===== config.mk =====
export PLATFORM = ihp-sg13g2
export DESIGN_NAME = e1of2_sync_receiver
export DESIGN_NICKNAME = d
export VERILOG_FILES = /design/src/rtl/e1of2_rx_pkg.sv /design/src/rtl/e1of2_sync_receiver_fifo.sv /design/src/rtl/e1of2_sync_receiver.sv
export SDC_FILE = /design/constraint.sdc
export NUM_CORES = 1
export LEC_CHECK = 0
export BUFFER_PORTS_ARGS = -buffer_cell sg13g2_buf_2
export CORE_MARGIN = 24
export CORE_UTILIZATION = 56
export DETAILED_ROUTE_END_ITERATION = 7
export GPL_TIMING_DRIVEN = 1
export HOLD_SLACK_MARGIN = 0.03
export MAX_ROUTING_LAYER = Metal4
export PLACE_DENSITY = 0.9
export SYNTH_ARGS = -nofsm -noshare
export SYNTH_HDL_FRONTEND = slang
export SYNTH_SLANG_ARGS = --single-unit

===== constraint.sdc =====
create_clock -name CLK -period 3 [get_ports CLK]
set_input_delay 0.15 -clock CLK [delete_from_list [all_inputs] [get_ports CLK]]
set_output_delay 0.15 -clock CLK [all_outputs]
set_load 0.01 [all_outputs]

===== src/rtl/e1of2_rx_pkg.sv =====
// e1of2_rx_pkg: shared types and helpers for the e1of2 synchronous receiver.
//  - rx_state_e   : handshake FSM states
//  - dr_digit_t   : one dual-rail digit {rail1, rail0}
//  - rail0_idx/rail1_idx : position of each rail of digit i in the flat rail bus
//  - dr_decode / dr_valid / dr_illegal : per-digit decode and classification
package e1of2_rx_pkg;

  localparam int DEF_M = 11;

  typedef enum logic [1:0] {
    RST_NEUTRAL  = 2'd0,
    IDLE         = 2'd1,
    WAIT_NEUTRAL = 2'd2
  } rx_state_e;

  typedef struct packed {
    logic r1;
    logic r0;
  } dr_digit_t;

  function automatic int rail0_idx(input int i);
    return 2 * i;
  endfunction

  function automatic int rail1_idx(input int i);
    return 2 * i + 1;
  endfunction

  // Data value of a digit is its rail1; an illegal digit therefore decodes as 1.
  function automatic logic dr_decode(input dr_digit_t d);
    return d.r1;
  endfunction

  // Digit carries data (legal or not).
  function automatic logic dr_valid(input dr_digit_t d);
    return d.r1 | d.r0;
  endfunction

  function automatic logic dr_illegal(input dr_digit_t d);
    return d.r1 & d.r0;
  endfunction

endpackage


===== src/rtl/e1of2_sync_receiver_fifo.sv =====
// sync_fifo: single-clock FIFO with registered head.
//  clk, rst      : clock, asynchronous active-high reset
//  push/push_data: write when !full
//  pop           : consume head when !empty
//  full, empty   : status
//  count         : occupancy, 0..DEPTH
//  head_data     : current head word; stable until popped (storage is flops)
module sync_fifo #(
  parameter int W     = 8,
  parameter int DEPTH = 4
) (
  input  logic                     clk,
  input  logic                     rst,
  input  logic                     push,
  input  logic [W-1:0]             push_data,
  input  logic                     pop,
  output logic                     full,
  output logic                     empty,
  output logic [$clog2(DEPTH):0]   count,
  output logic [W-1:0]             head_data
);
  localparam int AW = $clog2(DEPTH);

  logic [DEPTH-1:0][W-1:0] mem_q, mem_d;
  logic [AW-1:0]           wr_q, wr_d, rd_q, rd_d;
  logic [AW:0]             cnt_q, cnt_d;
  logic                    do_push, do_pop;

  assign full      = (cnt_q == (AW+1)'(DEPTH));
  assign empty     = (cnt_q == '0);
  assign count     = cnt_q;
  assign head_data = mem_q[rd_q];

  // Guards are redundant with the caller but keep the pointers sane regardless.
  assign do_push = push & ~full;
  assign do_pop  = pop & ~empty;

  always_comb begin
    mem_d = mem_q;
    wr_d  = wr_q;
    rd_d  = rd_q;
    cnt_d = cnt_q;
    if (do_push) begin
      mem_d[wr_q] = push_data;
      wr_d        = wr_q + AW'(1);
    end
    if (do_pop) rd_d = rd_q + AW'(1);
    case ({do_push, do_pop})
      2'b10:   cnt_d = cnt_q + (AW+1)'(1);
      2'b01:   cnt_d = cnt_q - (AW+1)'(1);
      default: cnt_d = cnt_q;
    endcase
  end

  always_ff @(posedge clk or posedge rst) begin
    if (rst) begin
      mem_q <= '0;
      wr_q  <= '0;
      rd_q  <= '0;
      cnt_q <= '0;
    end else begin
      mem_q <= mem_d;
      wr_q  <= wr_d;
      rd_q  <= rd_d;
      cnt_q <= cnt_d;
    end
  end

endmodule


===== src/rtl/e1of2_sync_receiver.sv =====
// e1of2_sync_receiver: clocked receiver for a 4-phase dual-rail (1-of-2 per digit)
// channel. Synchronizes the rails, detects complete/neutral tokens, drives the
// enable back to the sender and queues each decoded token on a valid/ready stream.
//  CLK, RESET  : clock, asynchronous active-high reset
//  in_d        : rails, in_d[2i]=digit i rail0, in_d[2i+1]=digit i rail1
//  in_e        : enable to sender (1 = send data, 0 = return to neutral)
//  out_valid/out_ready/out_data : output stream, out_data bit i = rail1 of digit i
//  fifo_count  : output FIFO occupancy
//  err_illegal : sticky, a captured digit had both rails high
//  err_timeout : sticky, a partial token persisted TIMEOUT cycles while idle
module e1of2_sync_receiver
  import e1of2_rx_pkg::*;
#(
  parameter int M       = DEF_M,
  parameter int DEPTH   = 4,
  parameter int SYNC    = 2,
  parameter int TIMEOUT = 255
) (
  input  logic                   CLK,
  input  logic                   RESET,
  input  logic [2*M-1:0]         in_d,
  output logic                   in_e,
  output logic                   out_valid,
  input  logic                   out_ready,
  output logic [M-1:0]           out_data,
  output logic [$clog2(DEPTH):0] fifo_count,
  output logic                   err_illegal,
  output logic                   err_timeout
);
  localparam int TW = $clog2(TIMEOUT + 1);
  localparam logic [TW-1:0] TO_MAX = TW'(TIMEOUT);

  // ---- synchronizers -------------------------------------------------------
  logic [SYNC-1:0][2*M-1:0] sync_q, sync_d;
  // Marks how far the sync chain has refilled since reset. The reset value of
  // the chain reads as neutral, so neutrality is only believed once real rail
  // samples reach the last stage.
  logic [SYNC-1:0]          vld_pipe_q, vld_pipe_d;
  logic [2*M-1:0]           rails;
  logic                     sync_valid;

  always_comb begin
    sync_d     = {sync_q[SYNC-2:0], in_d};
    vld_pipe_d = {vld_pipe_q[SYNC-2:0], 1'b1};
  end

  assign rails      = sync_q[SYNC-1];
  assign sync_valid = vld_pipe_q[SYNC-1];

  // ---- per-digit detect / decode -------------------------------------------
  logic [M-1:0] word, dig_valid, dig_illegal;

  for (genvar g = 0; g < M; g++) begin : g_digit
    dr_digit_t dig;
    assign dig.r1         = rails[rail1_idx(g)];
    assign dig.r0         = rails[rail0_idx(g)];
    assign word[g]        = dr_decode(dig);
    assign dig_valid[g]   = dr_valid(dig);
    assign dig_illegal[g] = dr_illegal(dig);
  end

  logic complete, neutral, illegal;
  assign complete = &dig_valid;
  assign neutral  = ~|rails;
  assign illegal  = |dig_illegal;

  // ---- FSM, timeout, error flags -------------------------------------------
  rx_state_e       state_q, state_d;
  logic [TW-1:0]   to_cnt_q, to_cnt_d;
  logic            err_ill_q, err_ill_d;
  logic            err_to_q, err_to_d;
  logic            push, fifo_full, fifo_empty, pop;

  always_comb begin
    state_d   = state_q;
    push      = 1'b0;
    err_ill_d = err_ill_q;
    case (state_q)
      RST_NEUTRAL: if (sync_valid && neutral) state_d = IDLE;
      IDLE: begin
        // With the FIFO full the sender simply keeps holding the token.
        if (complete && !fifo_full) begin
          push    = 1'b1;
          state_d = WAIT_NEUTRAL;
          if (illegal) err_ill_d = 1'b1;
        end
      end
      WAIT_NEUTRAL: if (neutral) state_d = IDLE;
      default: state_d = RST_NEUTRAL;
    endcase
  end

  // Watchdog on partial tokens: only meaningful while waiting for data.
  always_comb begin
    to_cnt_d = '0;
    err_to_d = err_to_q;
    if (state_q == IDLE && !neutral && !complete)
      to_cnt_d = (to_cnt_q == TO_MAX) ? to_cnt_q : to_cnt_q + TW'(1);
    if (to_cnt_d == TO_MAX) err_to_d = 1'b1;
  end

  always_ff @(posedge CLK or posedge RESET) begin
    if (RESET) begin
      sync_q     <= '0;
      vld_pipe_q <= '0;
      state_q    <= RST_NEUTRAL;
      to_cnt_q   <= '0;
      err_ill_q  <= 1'b0;
      err_to_q   <= 1'b0;
    end else begin
      sync_q     <= sync_d;
      vld_pipe_q <= vld_pipe_d;
      state_q    <= state_d;
      to_cnt_q   <= to_cnt_d;
      err_ill_q  <= err_ill_d;
      err_to_q   <= err_to_d;
    end
  end

  assign in_e        = (state_q == IDLE);
  assign err_illegal = err_ill_q;
  assign err_timeout = err_to_q;

  // ---- output FIFO ---------------------------------------------------------
  assign out_valid = ~fifo_empty;
  assign pop       = out_valid & out_ready;

  sync_fifo #(
    .W     (M),
    .DEPTH (DEPTH)
  ) u_fifo (
    .clk       (CLK),
    .rst       (RESET),
    .push      (push),
    .push_data (word),
    .pop       (pop),
    .full      (fifo_full),
    .empty     (fifo_empty),
    .count     (fifo_count),
    .head_data (out_data)
  );

endmodule


==> results of run 1 <==
-- layer usage --
metal	global-route usage, %	share of wire (%)
Metal4	0.2709	2.9
Metal5	-	0
Metal2	15.09	56
Metal3	8.618	42
-- power breakdown --
part	internal (mW)	switching [mW]	total, mW
clock	0.406	0.313	0.719
combinational	0.209	0.0951	0.305
sequential	2.00	0.0419	2.04
total	2.62	0.450	3.07
-- how the worst max path moves through the flow --
stage                              startpoint                           end  slack [ns]
after floorplan                         RESET       err_illegal$_DFFE_PP0P_        0.77
after global placement    rails[11]$_DFF_PP0_  u_fifo.mem_q[12]$_DFFE_PP0P_        1.18
after detailed placement  rails[13]$_DFF_PP0_  u_fifo.mem_q[17]$_DFFE_PP0P_        1.11
after CTS                 rails[13]$_DFF_PP0_  u_fifo.mem_q[35]$_DFFE_PP0P_        1.11
after global routing      rails[13]$_DFF_PP0_  u_fifo.mem_q[20]$_DFFE_PP0P_        0.90
final                     rails[13]$_DFF_PP0_  u_fifo.mem_q[17]$_DFFE_PP0P_        1.09
-- logic make-up after synthesis --
group	synth area share, %
mux	15.68
compound gates	3.200
buf+inv	1.986
other cells	0.09348
flops	68.78
xor+xnor	1.122
simple gates	9.138
-- metrics by stage --
| stage | cells | cell area [um^2] | util [%] |
|---|---|---|---|
| after global routing | 383 | 8976 | 67.31 |
| after CTS | 383 | 8976 | 67.31 |
| after detailed placement | 341 | 8208 | 61.55 |
| after floorplan | 284 | 7764 | - |
| after global placement | 341 | 8208 | 61.55 |
| final | 383 | 8976 | 67.31 |
-- area by class of cell --
cell class,count,area (um^2),share of cell area (%)
flip-flops and latches,109,5340,59.49
tie cells,1,7.258,0.08086
clock inverters,3,16.33,0.1819
multi-input cells,157,2263,25.21
repair buffers,88,914.5,10.19
clock buffers,17,391.9,4.366
inverters,8,43.55,0.4851
-- sequential cells by signal, indices dropped and copies added, names as in the netlist --
name and cells:
u_fifo.rd_q 2, to_cnt_q 8, vld_pipe_q 2, u_fifo.mem_q 44, err_illegal 1, u_fifo.count 3
state_q 2, u_fifo.wr_q 2, rails 22, err_timeout 1, sync_d 22
-- layout by cell type, fill, tap and decap left out --
master,netlist,routed
dfrbpq_1,109,109
mux2_1,44,44
buf_2,0,42
buf_1,4,24
dlygate4sd3_1,0,22
nor2_1,17,17
buf_8,1,16
inv_1,8,11
mux4_1,11,11
a21oi_1,9,9
o21ai_1,9,9
nand3_1,8,8
nor3_1,6,6
or2_1,5,5
xnor2_1,5,5
nand2_1,5,5
nor4_1,5,5
nand4_1,4,4
a22oi_1,4,4
nand2b_1,3,3
and2_1,3,3
and4_1,3,3
nor3_2,3,3
and3_1,2,2
nor4_2,2,2
or4_1,2,2
nand3b_1,2,2
a221oi_1,2,2
nor2b_1,1,1
a21o_1,1,1
xor2_1,1,1
buf_4,4,1
tiehi,1,1
-- worst max-delay path: stages, from the launching register on --
cell and delay (ns):
dfrbpq_1 0.28, nor2_1 0.08, nor4_2 0.19, nand4_1 0.37, nor3_2 0.35, buf_1 0.31
mux2_1 0.22
==> flow_summary.json, run 1 <==
{
  "dr.pass1.iters": 4,
  "tightestPinTransition_ns": 0.4223,
  "setup_viol": 0,
  "maxCapViolCount": 0,
  "synth.cell_area_um2": 7764,
  "routed-wl-metal4_um": 332,
  "violations": "max-fanout violations",
  "synth_most_common_cell": "dfrbpq_1",
  "viasPerCell": 6.723,
  "ff2ff_path_depth": 6,
  "tritoncts": "done",
  "netlist_instances": 284,
  "hold_viol": 0,
  "total_power_mw": 3.067,
  "synth.distinct_cells": 31,
  "p_leak_nw": 337.1,
  "drc": 0,
  "yosys_warnings": 1,
  "worst-setup-path-type": "reg -> reg",
  "ys_top_cells_by_area": "dfrbpq_1, mux2_1, mux4_1",
  "grt_usage_pct": 8.047,
  "path_max_fanout": 8,
  "grt_pass1_vias": 2682,
  "cts_max_level": 4,
  "area_delta_synth_final_pct": 15.61,
  "clk_latency_ns": 0.34,
  "io_buffer_count": 42,
  "die_area_um2": 27470,
  "synth_nets": 309,
  "ir_worst_vdd_uv": 6300,
  "via_count": 2575,
  "min_from": "out_ready",
  "cp_data_required_time_ns": 3.22,
  "worst_ep_arrival_time_ns": 2.13,
  "numCtsBuffers": 17,
  "finalWorstSetupSlack_ns": 1.088,
  "synth.ff_latch_count": 109,
  "post-cts-setup-buffer-count": 0,
  "diodes": 0,
  "slew_viol_final": 0,
  "netlist.area_leader.share_pct": 68.78,
  "hold_buffers": 22,
  "wl_metal2_mm": 6.295,
  "grt_max_degree": 17,
  "synthFlopType": "dfrbpq_1",
  "hpwl_mm": 8.408,
  "chipWidth_um": 165.7,
  "cts_resized": 0,
  "grt_pass1_wl_mm": 18.27,
  "cts.sinks": 109,
  "slew_headroom_pct": 83.16,
  "timing.rr.start": "rails[13]$_DFF_PP0_",
  "fin_skew_ns": 0.01128,
  "antenna_found_initial": 0,
  "wl_metal3_mm": 4.712,
  "core-area_um2": 13340,
  "rows": 30,
  "drt-initial-drc-count": 140,
  "rrSetupSlack_ns": 1.09,
  "synth_common_cells": "dfrbpq_1, mux2_1, nor2_1",
  "n_fill_cell": 565,
  "hp-class": "in -> reg",
  "hold_path_end": "u_fifo.rd_q[1]$_DFFE_PP0P_",
  "power.density_nw_per_um2": 341.7,
  "start_util_pct": 58.22,
  "wl_per_cell_um": 29.61,
  "hold_ws_ns": 0.06199,
  "status": "finished, violations left",
  "drive_gt1_share_pct": 16.71,
  "ys_seq_area_share_pct": 68.78,
  "clockBufferDepth": 2,
  "rr_endpoint": "u_fifo.mem_q[17]$_DFFE_PP0P_",
  "fin_tns_setup_ns": 0,
  "root_buffer": "buf_4",
  "hold_depth": 3,
  "ios": 43,
  "fin_crit_sh_pct": 63.74,
  "grt_setup_unrepaired": "false",
  "finalWirelength_mm": 11.34,
  "clkTransAtPathRegs_ns": 0.03,
  "drv_fanout": 1,
  "gp_congestion": 0.5925,
  "dpl_worst_slack_ns": 1.112,
  "nWellTaps": 0,
  "critPathLaunchType": "flop",
  "die_h_um": 165.7,
  "grt.overflow.total": 0,
  "syn_avg_cell_area_um2": 27.34,
  "critPathCaptureType": "flop",
  "nNetsFinal": 407,
  "ant_nets": 0,
  "period_needed_ns": 1.912,
  "fmax_ghz": 0.5230,
  "yosysTopAreaCell": "dfrbpq_1"
}
No activity file was read; power rests on OpenSTA's default activity.
==> inputs of run 2 (changes only) <==
==> constraint.sdc (replaced) <==
create_clock -name CLK -period 1.8 [get_ports CLK]
set_input_delay 0.09 -clock CLK [delete_from_list [all_inputs] [get_ports CLK]]
set_output_delay 0.09 -clock CLK [all_outputs]
set_load 0.01 [all_outputs]
==> flow_summary.json, run 2 (synthesis results as in run 1) <==
{
  "gp_congestion": 0.5930,
  "maxCapViolCount": 0,
  "violations": "max-fanout violations",
  "hp-class": "reg -> reg",
  "hold_depth": 0,
  "worst-setup-path-type": "reg -> reg",
  "ios": 43,
  "comb_power_share_pct": 10.0,
  "nWellTaps": 0,
  "grt_pass1_vias": 2771,
  "grt_usage_pct": 8.231,
  "ff2ff_path_depth": 7,
  "cts_resized": 0,
  "via_count": 2592,
  "rr_endpoint": "u_fifo.mem_q[0]$_DFFE_PP0P_",
  "drv_fanout": 1,
  "diodes": 0,
  "slew_viol_final": 0,
  "wl_metal3_mm": 4.797,
  "hold_viol": 0,
  "min_from": "sync_d[29]$_DFF_PP0_",
  "fmax_ghz": 0.6436,
  "nNetsFinal": 416,
  "hold_path_end": "rails[7]$_DFF_PP0_",
  "post-cts-setup-buffer-count": 0,
  "power_frac_clock_pct": 23.6,
  "wl_metal2_mm": 6.410,
  "setup_viol": 0,
  "power.density_nw_per_um2": 566.0,
  "chipWidth_um": 165.7,
  "final_cell_mix": "dfrbpq_1, mux2_1, buf_2",
  "grt_setup_unrepaired": "false",
  "drc": 0,
  "netSwitchingPower_uw": 768.4,
  "ir_worst_vdd_uv": 6011,
  "die_h_um": 165.7,
  "regMostFlops": "u_fifo.mem_q",
  "critPathLaunchType": "flop",
  "rrSetupSlack_ns": 0.25,
  "largest_reg_flops": 44,
  "io_buffer_count": 42,
  "hold_buffers": 24,
  "routed-wl-metal4_um": 509,
  "internal_power_mw": 4.362,
  "fin_tns_setup_ns": 0,
  "ant_nets": 0,
  "cts_max_level": 4,
  "root_buffer": "buf_4",
  "rows": 30,
  "period_needed_ns": 1.554,
  "p_leak_nw": 338.8,
  "tritoncts": "done",
  "die_area_um2": 27470,
  "start_util_pct": 58.22,
  "drt-initial-drc-count": 276,
  "core-area_um2": 13340,
  "seq_power_share_pct": 66.4,
  "numCtsBuffers": 17,
  "cts.sinks": 109,
  "status": "finished, violations left",
  "viasPerCell": 6.612,
  "finalWirelength_mm": 11.72,
  "switching_share_pct": 14.97,
  "grt.overflow.total": 0,
  "grt_pass1_wl_mm": 18.90,
  "slew_headroom_pct": 87.41,
  "n_fill_cell": 533,
  "final_common_cell": "dfrbpq_1",
  "clkTransAtPathRegs_ns": 0.04,
  "tightestPinTransition_ns": 0.3156,
  "fin_crit_sh_pct": 86.31,
  "top_layer": "Metal4",
  "cp_data_required_time_ns": 2.02,
  "clk_latency_ns": 0.34,
  "fin_skew_ns": 0.008301,
  "grt_max_degree": 17,
  "area_delta_synth_final_pct": 16.76,
  "drive_gt1_share_pct": 17.09,
  "total_power_mw": 5.131,
  "dr.pass1.iters": 4,
  "antenna_found_initial": 0,
  "clockBufferDepth": 2,
  "wl_per_cell_um": 29.89,
  "timing.rr.start": "rails[19]$_DFF_PP0_",
  "critPathCaptureType": "flop",
  "worst_ep_arrival_time_ns": 1.77,
  "hpwl_mm": 8.495,
  "path_max_fanout": 7
}
## run 2: cell count changes in the layout (fill, tap and decap cells not counted)
cell,change
dlygate4sd3_1,+2
inv_1,-1
inv_2,+1
buf_2,+2
buf_1,+5
## run 2: worst max-delay path: stages, from the launching register on
cell and delay (ns):
dfrbpq_1 0.28, nor2_1 0.08, nor4_2 0.19, nand4_1 0.13, buf_1 0.15, nand3b_1 0.27, buf_2 0.20, mux2_1 0.15
## run 2: layout make-up
type                            instances  area (um^2)  area share [%]
Clock buffer                           17        391.9           4.323
Clock inverter                          3        16.33          0.1801
Inverter                                8        45.36          0.5004
Multi-Input combinational cell        157         2263           24.96
Sequential cell                       109         5340           58.91
Tie cell                                1        7.258         0.08006
Timing Repair Buffer                   97         1002           11.05
## run 2: metal layers
metal	vias to the layer above	global-route usage (%)
Metal5	-	-
Metal4	0	0.2709
Metal2	1171	15.77
Metal3	75	8.556
Metal1	1346	-
## run 2: through the flow
stage                     setup WS (ns)  hold WS, ns  std cells  instance area, um^2  util, %
after floorplan                  0.5476       0.1222        284                 7766        -
after detailed placement         0.2668       0.1812        348                 8265    61.97
after CTS                        0.2563       0.1914        392                 9065    67.97
after global placement           0.3551       0.1814        348                 8265    61.97
after global routing             0.1380       0.1800        392                 9065    67.97
final                            0.2463       0.1906        392                 9065    67.97
## run 2: worst max path at each step
stage	to	slack, ns	from
floorplan	err_illegal$_DFFE_PP0P_	0.55	RESET
global placement	u_fifo.mem_q[7]$_DFFE_PP0P_	0.36	rails[19]$_DFF_PP0_
detailed placement	u_fifo.mem_q[8]$_DFFE_PP0P_	0.27	rails[19]$_DFF_PP0_
CTS	u_fifo.mem_q[0]$_DFFE_PP0P_	0.26	rails[9]$_DFF_PP0_
global route	u_fifo.mem_q[0]$_DFFE_PP0P_	0.14	rails[9]$_DFF_PP0_
finish	u_fifo.mem_q[0]$_DFFE_PP0P_	0.25	rails[19]$_DFF_PP0_
## run 2: power groups by stage
stage	registers (mW)	logic [mW]	clock network [mW]
after floorplan	3.40	0.418	0
after global placement	3.44	0.473	0
after detailed placement	3.44	0.481	0
after CTS	3.41	0.518	1.23
after global routing	3.41	0.548	1.32
final	3.41	0.515	1.21
==> inputs of run 3 (changes only) <==
--- a/config.mk
+++ b/config.mk
@@ -13,6 +13,7 @@
 export HOLD_SLACK_MARGIN = 0.03
 export MAX_ROUTING_LAYER = Metal4
 export PLACE_DENSITY = 0.9
+export REMOVE_ABC_BUFFERS = 1
 export SYNTH_ARGS = -nofsm -noshare
 export SYNTH_HDL_FRONTEND = slang
 export SYNTH_SLANG_ARGS = --single-unit
==> constraint.sdc (replaced) <==
create_clock -name CLK -period 1.66 [get_ports CLK]
set_input_delay 0.083 -clock CLK [delete_from_list [all_inputs] [get_ports CLK]]
set_output_delay 0.083 -clock CLK [all_outputs]
set_load 0.01 [all_outputs]
==> flow_summary.json, run 3 (synthesis results as in run 1) <==
{
  "critPathSlowestCell": "dfrbpq_1",
  "timing.rr.start": "rails[13]$_DFF_PP0_",
  "grt_pass1_wl_mm": 18.59,
  "wl_metal2_mm": 6.494,
  "use_metal3_pct": 8.630,
  "worstSetupStartpoint": "rails[13]$_DFF_PP0_",
  "core-area_um2": 13340,
  "gp_congestion": 0.5989,
  "dr.pass1.iters": 4,
  "clk_latency_ns": 0.34,
  "crit_family": "simple AND/OR/NAND/NOR gates",
  "numCtsBuffers": 17,
  "diodes": 0,
  "hold_depth": 0,
  "min_from": "sync_d[26]$_DFF_PP0_",
  "fmax_ghz": 0.6575,
  "ios": 43,
  "setup_viol": 0,
  "hold_viol": 0,
  "max_stage_delay_ns": 0.27,
  "rrSetupSlack_ns": 0.14,
  "root_buffer": "buf_4",
  "status": "finished, violations left",
  "routed-wl-metal4_um": 286,
  "regMostFlops": "u_fifo.mem_q",
  "period_needed_ns": 1.521,
  "area_delta_synth_final_pct": 17.11,
  "cp_data_required_time_ns": 1.88,
  "maxCapViolCount": 0,
  "nNetsFinal": 418,
  "ant_nets": 0,
  "fin_skew_ns": 0.007047,
  "grt_pass1_vias": 2664,
  "post-cts-setup-buffer-count": 0,
  "grt.busiest_layer": "Metal2",
  "antenna_found_initial": 0,
  "hpwl_mm": 8.446,
  "ir_worst_vdd_uv": 11830,
  "ff2ff_path_depth": 7,
  "slew_headroom_pct": 88.13,
  "p_leak_nw": 336.0,
  "wl_metal3_mm": 4.741,
  "clkTransAtPathRegs_ns": 0.04,
  "clockBufferDepth": 2,
  "via_count": 2545,
  "hp-class": "reg -> reg",
  "rows": 30,
  "path_max_fanout": 8,
  "start_util_pct": 58.22,
  "final_common_cell": "dfrbpq_1",
  "fin_crit_sh_pct": 91.62,
  "rr_endpoint": "u_fifo.mem_q[36]$_DFFE_PP0P_",
  "worst_ep_arrival_time_ns": 1.74,
  "finalWorstSetupSlack_ns": 0.1392,
  "finalWirelength_mm": 11.52,
  "grt_max_degree": 17,
  "path_cells": "nor2_1, nor4_2, nand4_1, buf_1, nor3_2, buf_4, mux2_1",
  "cts.sinks": 109,
  "tritoncts": "done",
  "grt_usage_pct": 8.216,
  "final_cell_mix": "dfrbpq_1, mux2_1, buf_2",
  "drive_gt1_share_pct": 17.26,
  "viasPerCell": 6.459,
  "gr-usage-metal2_pct": 15.90,
  "drv_fanout": 1,
  "wl_per_cell_um": 29.24,
  "violations": "max-fanout violations",
  "critPathLaunchType": "flop",
  "dpl_worst_slack_ns": 0.1566,
  "worst-setup-path-type": "reg -> reg",
  "io_buffer_count": 42,
  "critPathBufInv": 2,
  "die_area_um2": 27470,
  "fin_tns_setup_ns": 0,
  "largest_reg_flops": 44,
  "hold_path_end": "rails[4]$_DFF_PP0_",
  "grtUsagemetal4_pct": 0,
  "drc": 0,
  "slew_viol_final": 0,
  "nWellTaps": 0,
  "grt_setup_unrepaired": "false",
  "tightestPinTransition_ns": 0.2977,
  "power.density_nw_per_um2": 612.0,
  "grt.overflow.total": 0,
  "chipWidth_um": 165.7,
  "die_h_um": 165.7,
  "drt-initial-drc-count": 70,
  "cts_max_level": 4,
  "critPathCaptureType": "flop"
}
-- run 3: cell types whose count changed in the layout (fill, tap and decap cells not counted), sizes merged --
cell	delta
buf	+2
-- run 3: timing repair --
action                     CTS  global route
hold endpoints to repair    26             0
setup endpoints to repair    0             3
hold buffers                24             0
resized for setup            0             1
-- run 3: worst max path at each step --
| stage | endpoint | slack [ns] | cells after the start |
|---|---|---|---|
| 3_5_place_dp | u_fifo.mem_q[36]$_DFFE_PP0P_ | 0.16 | 7 |
| 3_3_place_gp | u_fifo.mem_q[36]$_DFFE_PP0P_ | 0.20 | 7 |
| 4_1_cts | u_fifo.mem_q[35]$_DFFE_PP0P_ | 0.13 | 7 |
| 6_report | u_fifo.mem_q[36]$_DFFE_PP0P_ | 0.14 | 7 |
| 5_1_grt | u_fifo.mem_q[22]$_DFFE_PP0P_ | 0.02 | 7 |
| 2_1_floorplan | err_illegal$_DFFE_PP0P_ | -0.50 | 1 |
-- run 3: area by class of cell --
cell class / count / area, um^2
Inverter: 8 / 43.55
Clock buffer: 17 / 391.9
Tie cell: 1 / 7.258
Timing Repair Buffer: 99 / 1031
Fill cell: 536 / 4244
Clock inverter: 3 / 16.33
Multi-Input combinational cell: 157 / 2263
Sequential cell: 109 / 5340
-- run 3: metal layers --
| layer | up-vias | part of all wire [%] |
|---|---|---|
| Metal1 | 1342 | - |
| Metal3 | 51 | 41 |
| Metal4 | 0 | 2.5 |
| Metal5 | - | 0 |
| Metal2 | 1152 | 56 |
-- run 3: per-stage QoR --
step	util (%)	instances	hold WS (ns)	power (mW)	instance area (um^2)
2_1_floorplan	-	275	0.1152	4.148	7653
3_3_place_gp	62.14	350	0.1742	4.247	8286
3_5_place_dp	62.14	350	0.1741	4.256	8286
4_1_cts	68.14	394	0.1807	5.599	9087
5_1_grt	68.18	394	0.1648	5.723	9092
6_report	68.18	394	0.1884	5.565	9092
-- run 3: where the power goes --
group	switching, mW	internal, mW
clock	0.576	0.733
combinational	0.165	0.385
sequential	0.0881	3.62
total	0.830	4.73
